### config.mk
export PLATFORM = asap7
export DESIGN_NAME = serial_fs
export DESIGN_NICKNAME = d
export VERILOG_FILES = /design/src/rtl/serial_fs.sv
export SDC_FILE = /design/constraint.sdc
export NUM_CORES = 1
export LEC_CHECK = 0
export ABC_AREA = 1
export BUFFER_PORTS_ARGS = -buffer_cell BUFx2_ASAP7_75t_R
export CORE_MARGIN = 1.2
export CORE_UTILIZATION = 40
export CORNER = TC
export CTS_BUF_LIST = BUFx8_ASAP7_75t_R
export DETAILED_ROUTE_END_ITERATION = 8
export PLACE_DENSITY = 0.7
export SKIP_LAST_GASP = 1
export SLEW_MARGIN = 15
export SYNTH_ARGS = -nofsm -noshare
export SYNTH_HDL_FRONTEND = slang
export SYNTH_SLANG_ARGS = --single-unit
### constraint.sdc
# times in ps, capacitances in fF
create_clock -name clk -period 280 [get_ports clk]
set_input_delay 28 -clock clk [delete_from_list [all_inputs] [get_ports clk]]
set_output_delay 28 -clock clk [all_outputs]
set_load 2 [all_outputs]
### src/rtl/serial_fs.sv
// Bit-serial full subtractor: diff = a - b - bin, one bit per clock, LSB first.
// Operands load on start; result and borrow-out are held until the next completion.
module serial_fs #(
    parameter int unsigned WIDTH = 8
) (
    input  logic             clk,
    input  logic             rst_n,
    input  logic             start,
    input  logic [WIDTH-1:0] a,
    input  logic [WIDTH-1:0] b,
    input  logic             bin,
    output logic             busy,
    output logic             done,
    output logic [WIDTH-1:0] diff,
    output logic             bout
);

    localparam int unsigned CW = $clog2(WIDTH + 1);
    localparam logic [CW-1:0] LastCnt = CW'(WIDTH - 1);

    typedef enum logic [1:0] {StIdle, StRun, StDone} state_t;

    state_t            state_q, state_d;
    logic [WIDTH-1:0]  a_q, a_d, b_q, b_d, res_q, res_d, diff_q, diff_d;
    logic [CW-1:0]     cnt_q, cnt_d;
    logic              br_q, br_d, bout_q, bout_d, busy_q, busy_d, done_q, done_d;

    logic              ai, bi, dbit, br_next;
    logic [WIDTH-1:0]  res_next;

    // One full-subtractor cell shared across all bit positions.
    assign ai       = a_q[0];
    assign bi       = b_q[0];
    assign dbit     = ai ^ bi ^ br_q;
    assign br_next  = (~ai & bi) | (~(ai ^ bi) & br_q);
    assign res_next = (res_q >> 1) | (WIDTH'(dbit) << (WIDTH - 1));

    always_comb begin
        state_d = state_q;
        a_d     = a_q;
        b_d     = b_q;
        res_d   = res_q;
        br_d    = br_q;
        cnt_d   = cnt_q;
        diff_d  = diff_q;
        bout_d  = bout_q;
        busy_d  = 1'b0;
        done_d  = 1'b0;
        unique case (state_q)
            StIdle, StDone: begin
                if (start) begin
                    a_d     = a;
                    b_d     = b;
                    br_d    = bin;
                    cnt_d   = '0;
                    busy_d  = 1'b1;
                    state_d = StRun;
                end else begin
                    state_d = StIdle;
                end
            end
            StRun: begin
                a_d    = a_q >> 1;
                b_d    = b_q >> 1;
                res_d  = res_next;
                br_d   = br_next;
                cnt_d  = cnt_q + 1'b1;
                busy_d = 1'b1;
                if (cnt_q == LastCnt) begin
                    diff_d  = res_next;
                    bout_d  = br_next;
                    busy_d  = 1'b0;
                    done_d  = 1'b1;
                    state_d = StDone;
                end
            end
            default: state_d = StIdle;
        endcase
    end

    always_ff @(posedge clk) begin
        if (!rst_n) begin
            state_q <= StIdle;
            a_q     <= '0;
            b_q     <= '0;
            res_q   <= '0;
            br_q    <= 1'b0;
            cnt_q   <= '0;
            diff_q  <= '0;
            bout_q  <= 1'b0;
            busy_q  <= 1'b0;
            done_q  <= 1'b0;
        end else begin
            state_q <= state_d;
            a_q     <= a_d;
            b_q     <= b_d;
            res_q   <= res_d;
            br_q    <= br_d;
            cnt_q   <= cnt_d;
            diff_q  <= diff_d;
            bout_q  <= bout_d;
            busy_q  <= busy_d;
            done_q  <= done_d;
        end
    end

    assign busy = busy_q;
    assign done = done_q;
    assign diff = diff_q;
    assign bout = bout_q;

endmodule

==> impl_metrics.csv, run 1 <==
group,metric,value,unit
final_layout,fillers,358,
drt,via_per_inst,5.68,
synth,ys_ff_latch,41,
synth,synth_cell_types,21,
synth,synth_top_area_cell,"DFFHQNx1",
floorplan,rows,30,
floorplan,start_util,0.419,
critical_path,r2r_cells,5,
timing,drv_slew,0,
clock_tree,cts_tree,"built",
hold_path,min_path_type,"input port to register",
drt,route.detailed.drc,0,
hold_path,min_to,"a_q[1]",
synth,synth_fp_nets,234,
clock_tree,cts_hold_buf,0,
critical_path,arrival,288,ps
timing,finalSetupViolCount,0,
place,dp_cells,299,
final_layout,drive_above_1_share,0.275,
floorplan,die_y,10.8,um
power_and_ir_drop,finalPower,373,uW
timing,fin_tns_setup,0,ps
synth,yosys.area_share.simple,0.161,
timing,tightest_slew,99.9,ps
grt,grtUsageTotal,0.0480,
hold_path,hp-start,"a[1]",
power_and_ir_drop,ir_worst_vdd,0.00274,V
timing,min_period_over_period,0.907,
final_layout,fin_cells,307,
outcome,status,"complete, no violations",
floorplan,dieArea,117,sq um
clock_tree,postCtsSetupBuffers,0,
final_layout,fin_nets,267,
grt,globalRouteOverflowTotal,0,
synth,syn-cell-area,28.4,sq um
timing,grt_setup_unrepaired,"no",
clock_tree,tritoncts.num_buffers,5,
synth,synthAdderAreaFrac,0.00718,
power_and_ir_drop,p_leak,0.0269,uW
timing,timing_hold_violations_final,0,
timing,worst_clock_skew,2.27,ps
clock_tree,h-tree-depth,2,
clock_tree,clock_path_buffers,2,
drt,drt-wirelength-per-cell,1.41,um
clock_tree,cts-root-buf,"BUFx8",
critical_path,start_kind,"register",
place,place.port_buffers,30,
grt,grt_pass1_vias,1728,
critical_path,required,314,ps
floorplan,die-width,10.8,um
critical_path,r2r-start,"state_q[0]",
place,place_congestion,0.521,
power_and_ir_drop,p_per_area,11300,nW/um^2
timing,setup_ws,25.9,ps
timing,period_needed,254,ps
synth,syn_inst,213,
final_layout,synthToLayoutAreaGrowth,15.9,%
drt,drt_iter0_drc,32,
drt,vias,1743,
drt,routed_wl,432,um
drt,ant_nets,0,
critical_path,r2r_end,"a_q[2]",
critical_path,crit_path_end_kind,"register",
drt,drt-pass1-iter-count,3,
clock_tree,cts_resized,0,
clock_tree,clock_latency,48,ps
run,cap_violations,0,
synth,synth_warnings,1,
critical_path,path_class,"register to register",
grt,grt_pass1_wl,750,um
floorplan,core,67.8,sq um
synth,syn_avg_cell_area,0.133,sq um
synth,yosysSeqAreaShare,0.421,
hold_path,whs_path_depth,3,
synth,synth_compound_area_frac,0.308,
critical_path,critPathMaxFanout,17,
clock_tree,cts.reportedPaths.clkPinSlew,16,ps
synth,yosys.area_share.xor_xnor,0,
place,dpl.hpwl,315,um
timing,holdWs,1.07,ps
timing,slew_headroom,0.688,
grt,grt_max_degree,20,
synth,synth_top_area_frac,0.421,
timing,fmaxAchievable,3940,MHz
critical_path,ff2ff_setup_slack,26,ps
place,preCtsSetupSlack,24.8,ps
clock_tree,clock-sinks,41,
final_layout,antenna_cells,0,
synth,synth_comb_area_leader,"compound AO/OA/AOI/OAI gates",
floorplan,num_io_pins,31,
synth,ys_top_cells_by_area,"DFFHQNx1, AOI21x1, AOI22x1",
==> cell families (layout without fill, tap and decap cells) <==
group                      count (synthesis)  after routing
AOI/OAI and AO/OA                         73             73
and+or+nand+nor                           43             43
adders and majority gates                  1              1
DFF                                       41             41
buffers and inverters                     55             89
==> state kept, by name, summed over array words and instances, names as in the netlist <==
register  flops
busy          1
bout          1
done          1
cnt_q         4
res_q         7
a_q           8
diff          8
state_q       2
b_q           8
br_q          1
==> power breakdown <==
part / leakage (uW) / total (uW) / internal (uW) / switching, uW
clock network: 0.00132 / 123 / 63.4 / 59.1
logic: 0.0165 / 61.4 / 22.6 / 38.8
registers: 0.00913 / 189 / 186 / 3.58
==> cell usage in the layout, fill, tap and decap left out, types with 2 or more instances in the layout <==
| cell type | instances |
|---|---|
| AND3x1 | 5 |
| AOI211x1 | 2 |
| AOI21x1 | 23 |
| AOI22x1 | 15 |
| BUFx2 | 30 |
| BUFx3 | 5 |
| BUFx8 | 5 |
| DFFHQNx1 | 41 |
| INVx1 | 46 |
| INVx2 | 2 |
| NAND2x1 | 19 |
| NAND2x2 | 2 |
| NAND3x1 | 7 |
| NOR2x1 | 5 |
| NOR2x2 | 3 |
| OA21x2 | 19 |
| OAI21x1 | 13 |
==> critical path: stages (launching register included) <==
cell	delay [ps]
DFFHQNx1	76
NAND2x2	40
INVx5	30
NOR2x2	54
NAND2x1	20
AOI21x1	14
==> per-layer routing <==
layer	part of all wire	GRT usage	up-vias	wire, um
M3	0.45	0.0858	81	194
M1	-	-	750	-
M7	0	0	-	0
M4	0.074	0.0216	19	32
M5	0.039	0.0172	0	17
M2	0.43	0.111	893	187
M6	0	0	0	0
==> worst max-delay path by stage <==
stage	start	end	slack (ps)	depth (start not counted)
2_1_floorplan	state_q[0]	br_q	54	6
3_3_place_gp	state_q[0]	cnt_q[0]	28	4
3_5_place_dp	state_q[0]	cnt_q[0]	25	4
4_1_cts	state_q[0]	a_q[2]	27	5
5_1_grt	state_q[0]	a_q[2]	13	5
6_report	state_q[0]	a_q[2]	26	5
==> through the flow <==
stage               utilization  area [sq um]
finish                    0.486          33.0
global placement          0.471          31.9
global route              0.486          33.0
floorplan                     -          28.4
detailed placement        0.471          31.9
CTS                       0.486          33.0
==> cells in the mapped netlist <==
cell type / n
AND2x2: 1
AND3x1: 5
AO21x1: 1
AOI211x1: 2
AOI21x1: 23
AOI22x1: 15
BUFx12f: 1
BUFx2: 6
BUFx3: 2
DFFHQNx1: 41
FAx1: 1
INVx1: 45
INVx5: 1
NAND2x1: 19
NAND2x2: 2
NAND3x1: 7
NOR2x1: 5
NOR2x2: 3
OA21x2: 19
OAI21x1: 13
OR3x1: 1
==> layout make-up <==
class,count,area [sq um],area share
Multi-Input combinational cell,117,13.5,0.410
Sequential cell,41,12.0,0.363
Timing Repair Buffer,35,2.62,0.0796
Inverter,46,2.07,0.0628
Tap cell,60,1.75,0.0531
Clock buffer,5,0.875,0.0265
Clock inverter,3,0.160,0.00487
No activity file was read; power rests on OpenSTA's default activity.
==> run 2: changes to the inputs <==
--- a/config.mk
+++ b/config.mk
@@ -5,7 +5,6 @@
 export SDC_FILE = /design/constraint.sdc
 export NUM_CORES = 1
 export LEC_CHECK = 0
-export ABC_AREA = 1
 export BUFFER_PORTS_ARGS = -buffer_cell BUFx2_ASAP7_75t_R
 export CORE_MARGIN = 1.2
 export CORE_UTILIZATION = 40
==> impl_metrics.csv, run 2 <==
group,metric,value,unit
synth,synthMostInstantiatedCell,"INVx1",
grt,grtUsageTotal,0.0562,
hold_path,min_path_type,"input port to register",
floorplan,die_y,10.7,um
clock_tree,clock-sinks,41,
drt,wl_m3,239,um
synth,syn_inst,211,
place,place.port_buffers,30,
final_layout,synthToLayoutAreaGrowth,14.0,%
final_layout,regArea,12.0,sq um
floorplan,start_util,0.411,
grt,grt-busiest-layer,"M2",
critical_path,crit_chain,"BUFx3 -> AND5x1 -> OA211x2",
place,place_congestion,0.532,
synth,synth_cell_types,20,
final_layout,final_cell_area,31.2,sq um
grt,globalRouteOverflowTotal,0,
hold_path,hp-start,"b[7]",
critical_path,critPathBufInv,1,
timing,fin_tns_setup,0,ps
final_layout,antenna_cells,0,
critical_path,r2r_end,"diff[5]",
final_layout,drive_above_1_share,0.459,
critical_path,cp_top_family,"simple AND/OR/NAND/NOR gates",
floorplan,rows,30,
place,dpl.hpwl,323,um
drt,drt-pass1-iter-count,4,
final_layout,layout_common_cells,"INVx1, DFFHQNx1, OA211x2",
drt,routed_wl,511,um
grt,use_m3,0.108,
clock_tree,cts_hold_buf,0,
run,cap_violations,0,
critical_path,required,316,ps
timing,holdWs,19.0,ps
power_and_ir_drop,p_per_area,11700,nW/um^2
clock_tree,h-tree-depth,2,
grt,grt_util_m2,0.127,
synth,yosysSeqAreaShare,0.438,
timing,grt_setup_unrepaired,"no",
critical_path,critPathMaxStageDelay,75,ps
critical_path,r2r_cells,3,
critical_path,ff2ff_setup_slack,55,ps
drt,drt-wirelength-per-cell,1.74,um
clock_tree,tritoncts.num_buffers,5,
drt,route.layer.m2.wl,205,um
critical_path,start_kind,"register",
critical_path,path_class,"register to register",
timing,tightest_slew,136,ps
floorplan,dieArea,114,sq um
clock_tree,cts_resized,0,
synth,synth_fp_nets,232,
final_layout,fillers,339,
hold_path,whs_path_depth,3,
place,place_area,30.1,sq um
critical_path,cp.depth,3,
grt,grt_max_degree,43,
clock_tree,postCtsSetupBuffers,0,
synth,ys_top_cells_by_area,"DFFHQNx1, OA211x2, OA21x2",
grt,grt_pass1_vias,1910,
grt,grt_pass1_wl,836,um
timing,finalSetupViolCount,0,
clock_tree,clock_latency,48,ps
clock_tree,clock_path_buffers,2,
grt,use_m4,0.0165,
drt,via_per_inst,7.01,
critical_path,r2r-start,"state_q[1]",
critical_path,critPathMaxFanout,22,
synth,syn_avg_cell_area,0.129,sq um
drt,route.detailed.drc,0,
synth,ys_ff_latch,41,
outcome,status,"complete, no violations",
critical_path,arrival,261,ps
final_layout,final_common_cell,"INVx1",
timing,timing_hold_violations_final,0,
timing,drv_slew,0,
timing,fmaxAchievable,4440,MHz
timing,slew_headroom,0.574,
floorplan,core,66.5,sq um
floorplan,num_io_pins,31,
drt,vias,2055,
drt,dr_wl_m4,38,um
critical_path,crit_path_end_kind,"register",
timing,min_period_over_period,0.805,
timing,worst_clock_skew,2.37,ps
floorplan,die-width,10.7,um
power_and_ir_drop,p_leak,0.0279,uW
synth,synth_warnings,1,
clock_tree,cts-root-buf,"BUFx8",
drt,drt_iter0_drc,80,
synth,synth_flop_cell,"DFFHQNx1",
synth,synth_top_area_cell,"DFFHQNx1",
final_layout,multi_input_area,11.9,sq um
clock_tree,cts.reportedPaths.clkPinSlew,17,ps
synth,yosys-top-cells-count,"INVx1, DFFHQNx1, OA211x2",
synth,synth_top_area_frac,0.438,
synth,synthArstFlopShare,0,
final_layout,fin_nets,253,
drt,ant_nets,0,
synth,syn-cell-area,27.3,sq um
clock_tree,cts_tree,"built",
hold_path,min_to,"b_q[7]",
power_and_ir_drop,ir_worst_vdd,0.00333,V
critical_path,critPathSlowestCell,"AND5x1",
timing,period_needed,225,ps
-- run 2: report_power, final --
group	leakage, uW	switching (uW)	internal [uW]	total (uW)
Clock	0.00140	62.8	64.7	127
Combinational	0.0174	24.5	25.1	49.6
Sequential	0.00913	3.49	185	189
Total	0.0279	90.7	275	366
-- run 2: worst register-to-register path, stage by stage (launching register included) --
cell and delay, ps:
DFFHQNx1 56, BUFx3 39, AND5x1 76, OA211x2 42
-- run 2: cells by family (layout without fill, tap and decap cells) --
kind of cell | count (synthesis) | in the layout | synth area share
compound gates | 74 | 74 | 0.313
buf+inv | 63 | 85 | 0.126
simple gates | 32 | 32 | 0.115
flops | 41 | 41 | 0.438
fa+ha+maj | 1 | 1 | 0.00747
-- run 2: how the worst max path moves through the flow --
| stage | end | slack [ps] | from |
|---|---|---|---|
| 2_1_floorplan | diff[7] | 72 | cnt_q[0] |
| 3_3_place_gp | diff[0] | 54 | state_q[1] |
| 3_5_place_dp | diff[5] | 52 | state_q[1] |
| 4_1_cts | diff[5] | 55 | state_q[1] |
| 5_1_grt | diff[5] | 48 | state_q[1] |
| 6_report | diff[5] | 55 | state_q[1] |
-- run 2: through the flow --
| step | cells | worst slack, ps | util | power [uW] |
|---|---|---|---|---|
| global placement | 285 | 53.7 | 0.452 | 244 |
| finish | 293 | 54.7 | 0.469 | 366 |
| CTS | 293 | 55.0 | 0.469 | 367 |
| detailed placement | 285 | 51.8 | 0.452 | 244 |
| floorplan | 211 | 71.6 | - | 236 |
| global route | 293 | 47.8 | 0.469 | 375 |
-- run 2: metal layers --
metal / part of all wire / vias to the layer above
M7: 0 / -
M6: 0 / 0
M5: 0.055 / 0
M4: 0.074 / 29
M3: 0.47 / 130
M2: 0.40 / 1095
M1: - / 801
-- run 2: cell type report --
type,count,share of cell area
flip-flops and latches,41,0.384
multi-input cells,107,0.382
repair buffers,35,0.0842
inverters,42,0.0590
well taps,60,0.0562
clock buffers,5,0.0281
clock inverters,3,0.00655
==> run 3: changes to the inputs <==
--- a/config.mk
+++ b/config.mk
@@ -5,6 +5,7 @@
 export SDC_FILE = /design/constraint.sdc
 export NUM_CORES = 1
 export LEC_CHECK = 0
+export ABC_AREA = 1
 export BUFFER_PORTS_ARGS = -buffer_cell BUFx2_ASAP7_75t_R
 export CORE_MARGIN = 1.2
 export CORE_UTILIZATION = 40
==> constraint.sdc (replaced) <==
# times in ps, capacitances in fF
create_clock -name clk -period 235 [get_ports clk]
set_input_delay 23.5 -clock clk [delete_from_list [all_inputs] [get_ports clk]]
set_output_delay 23.5 -clock clk [all_outputs]
set_load 2 [all_outputs]
==> impl_metrics.csv, run 3 (synthesis results as in run 1) <==
group,metric,value,unit
outcome,status,"complete, no violations",
power_and_ir_drop,p_leak,0.0290,uW
drt,wl_m3,216,um
timing,drv_slew,0,
timing,fmaxAchievable,4430,MHz
final_layout,drive_above_1_share,0.327,
clock_tree,clock_path_buffers,2,
critical_path,crit_path_end_kind,"register",
clock_tree,postCtsSetupBuffers,0,
power_and_ir_drop,ir_worst_vdd,0.00323,V
floorplan,start_util,0.419,
grt,grt_pass1_vias,1880,
clock_tree,cts.reportedPaths.clkPinSlew,15,ps
drt,vias,1811,
grt,grt_max_degree,19,
floorplan,core,67.8,sq um
timing,fin_tns_setup,0,ps
critical_path,arrival,258,ps
drt,drt-wirelength-per-cell,1.39,um
floorplan,rows,30,
floorplan,dieArea,117,sq um
critical_path,r2r_cells,5,
hold_path,min_to,"b_q[2]",
hold_path,whs_path_depth,4,
clock_tree,clock-sinks,41,
drt,ant_nets,0,
floorplan,num_io_pins,31,
final_layout,antenna_cells,0,
timing,tightest_slew,107,ps
final_layout,synthToLayoutAreaGrowth,22.2,%
final_layout,fin_nets,287,
place,place_congestion,0.538,
critical_path,ff2ff_setup_slack,9,ps
place,place.port_buffers,30,
critical_path,required,267,ps
clock_tree,tritoncts.num_buffers,5,
grt,globalRouteOverflowTotal,0,
place,dp_cells,304,
drt,drt_iter0_drc,31,
critical_path,critPathMaxFanout,17,
place,dpl.hpwl,333,um
timing,timing_hold_violations_final,0,
floorplan,die-width,10.8,um
drt,route.detailed.drc,0,
final_layout,layout_common_cells,"INVx1, BUFx2, DFFHQNx1",
clock_tree,cts-root-buf,"BUFx8",
critical_path,r2r_end,"a_q[6]",
floorplan,die_y,10.8,um
timing,grt_setup_unrepaired,"no",
timing,worst_clock_skew,1.81,ps
drt,via_per_inst,5.56,
timing,min_period_over_period,0.961,
timing,finalSetupViolCount,0,
critical_path,r2r-start,"state_q[0]",
hold_path,min_path_type,"input port to register",
clock_tree,cts_tree,"built",
clock_tree,clock_latency,47,ps
timing,slew_headroom,0.666,
grt,grt_pass1_wl,808,um
run,cap_violations,0,
drt,routed_wl,452,um
power_and_ir_drop,p_per_area,13300,nW/um^2
final_layout,fin_cells,326,
drt,route.layer.m2.wl,191,um
clock_tree,h-tree-depth,2,
critical_path,start_kind,"register",
critical_path,path_class,"register to register",
drt,dr_wl_m4,24,um
hold_path,hp-start,"b[2]",
final_layout,fillers,367,
timing,period_needed,226,ps
final_layout,final_common_cell,"INVx1",
grt,grtUsageTotal,0.0512,
drt,drt-pass1-iter-count,2,
==> run 3: changes by cell type in the layout (fill, tap and decap cells not counted), moves of 7 or more <==
cell     change
AO32x1      -16
AOI21x1     +23
AOI22x1     +15
BUFx2       +15
NAND2x1     +18
NAND3x1      +7
OA211x2     -36
OAI21x1     +13
OR3x1        -8
OR5x1        -9
==> run 3: how the worst max path moves through the flow <==
stage	startpoint	end	cells past startpoint
2_1_floorplan	state_q[0]	br_q	6
6_report	state_q[0]	a_q[6]	5
4_1_cts	state_q[0]	cnt_q[3]	5
3_3_place_gp	state_q[0]	cnt_q[0]	4
3_5_place_dp	state_q[0]	cnt_q[0]	4
5_1_grt	state_q[0]	a_q[6]	5
==> run 3: critical path, cell delays in order (launching register included) <==
cell,delay (ps)
DFFHQNx1,75
NAND2x2,31
INVx5,17
NOR2x2,45
NAND2x1,21
AOI21x1,14
==> run 3: through the flow <==
step / setup WS, ps / power (uW) / hold WS [ps] / util / cell area (sq um)
final: 9.18 / 461 / 13.6 / 0.512 / 34.7
after global routing: 0.501 / 474 / 13.2 / 0.512 / 34.7
after CTS: 11.6 / 464 / 13.2 / 0.512 / 34.7
after detailed placement: 10.3 / 311 / 48.6 / 0.480 / 32.5
after global placement: 11.8 / 310 / 48.2 / 0.480 / 32.5
after floorplan: 8.93 / 296 / 29.8 / - / 28.4
==> run 3: cell type report <==
type	instances	area, sq um	area share
well taps	60	1.75	0.0504
clock buffers	6	1.05	0.0302
clock inverters	1	0.0437	0.00126
repair buffers	55	4.33	0.125
inverters	46	2.07	0.0596
flip-flops and latches	41	12.0	0.344
multi-input cells	117	13.5	0.390
==> run 3: power by group <==
part / switching (uW) / internal [uW] / total, uW
clock network: 66.1 / 87.5 / 154
registers: 4.28 / 222 / 226
logic: 48.4 / 33.4 / 81.9
total: 119 / 343 / 461
==> run 3: per-layer routing <==
layer  global-route usage  vias up  part of all wire
M1                      -      789                 -
M2                  0.106      946              0.42
M3                  0.101       57              0.48
M4                 0.0203       19             0.053
M5                 0.0220        0             0.044
M6                      0        0                 0
M7                      0        -                 0
==> run 3: what timing repair did <==
| action | 4_1_cts | 5_1_grt |
|---|---|---|
| resized for setup | 0 | 0 |
| endpoints found under the hold margin | 15 | 0 |
| hold buffers | 15 | 0 |
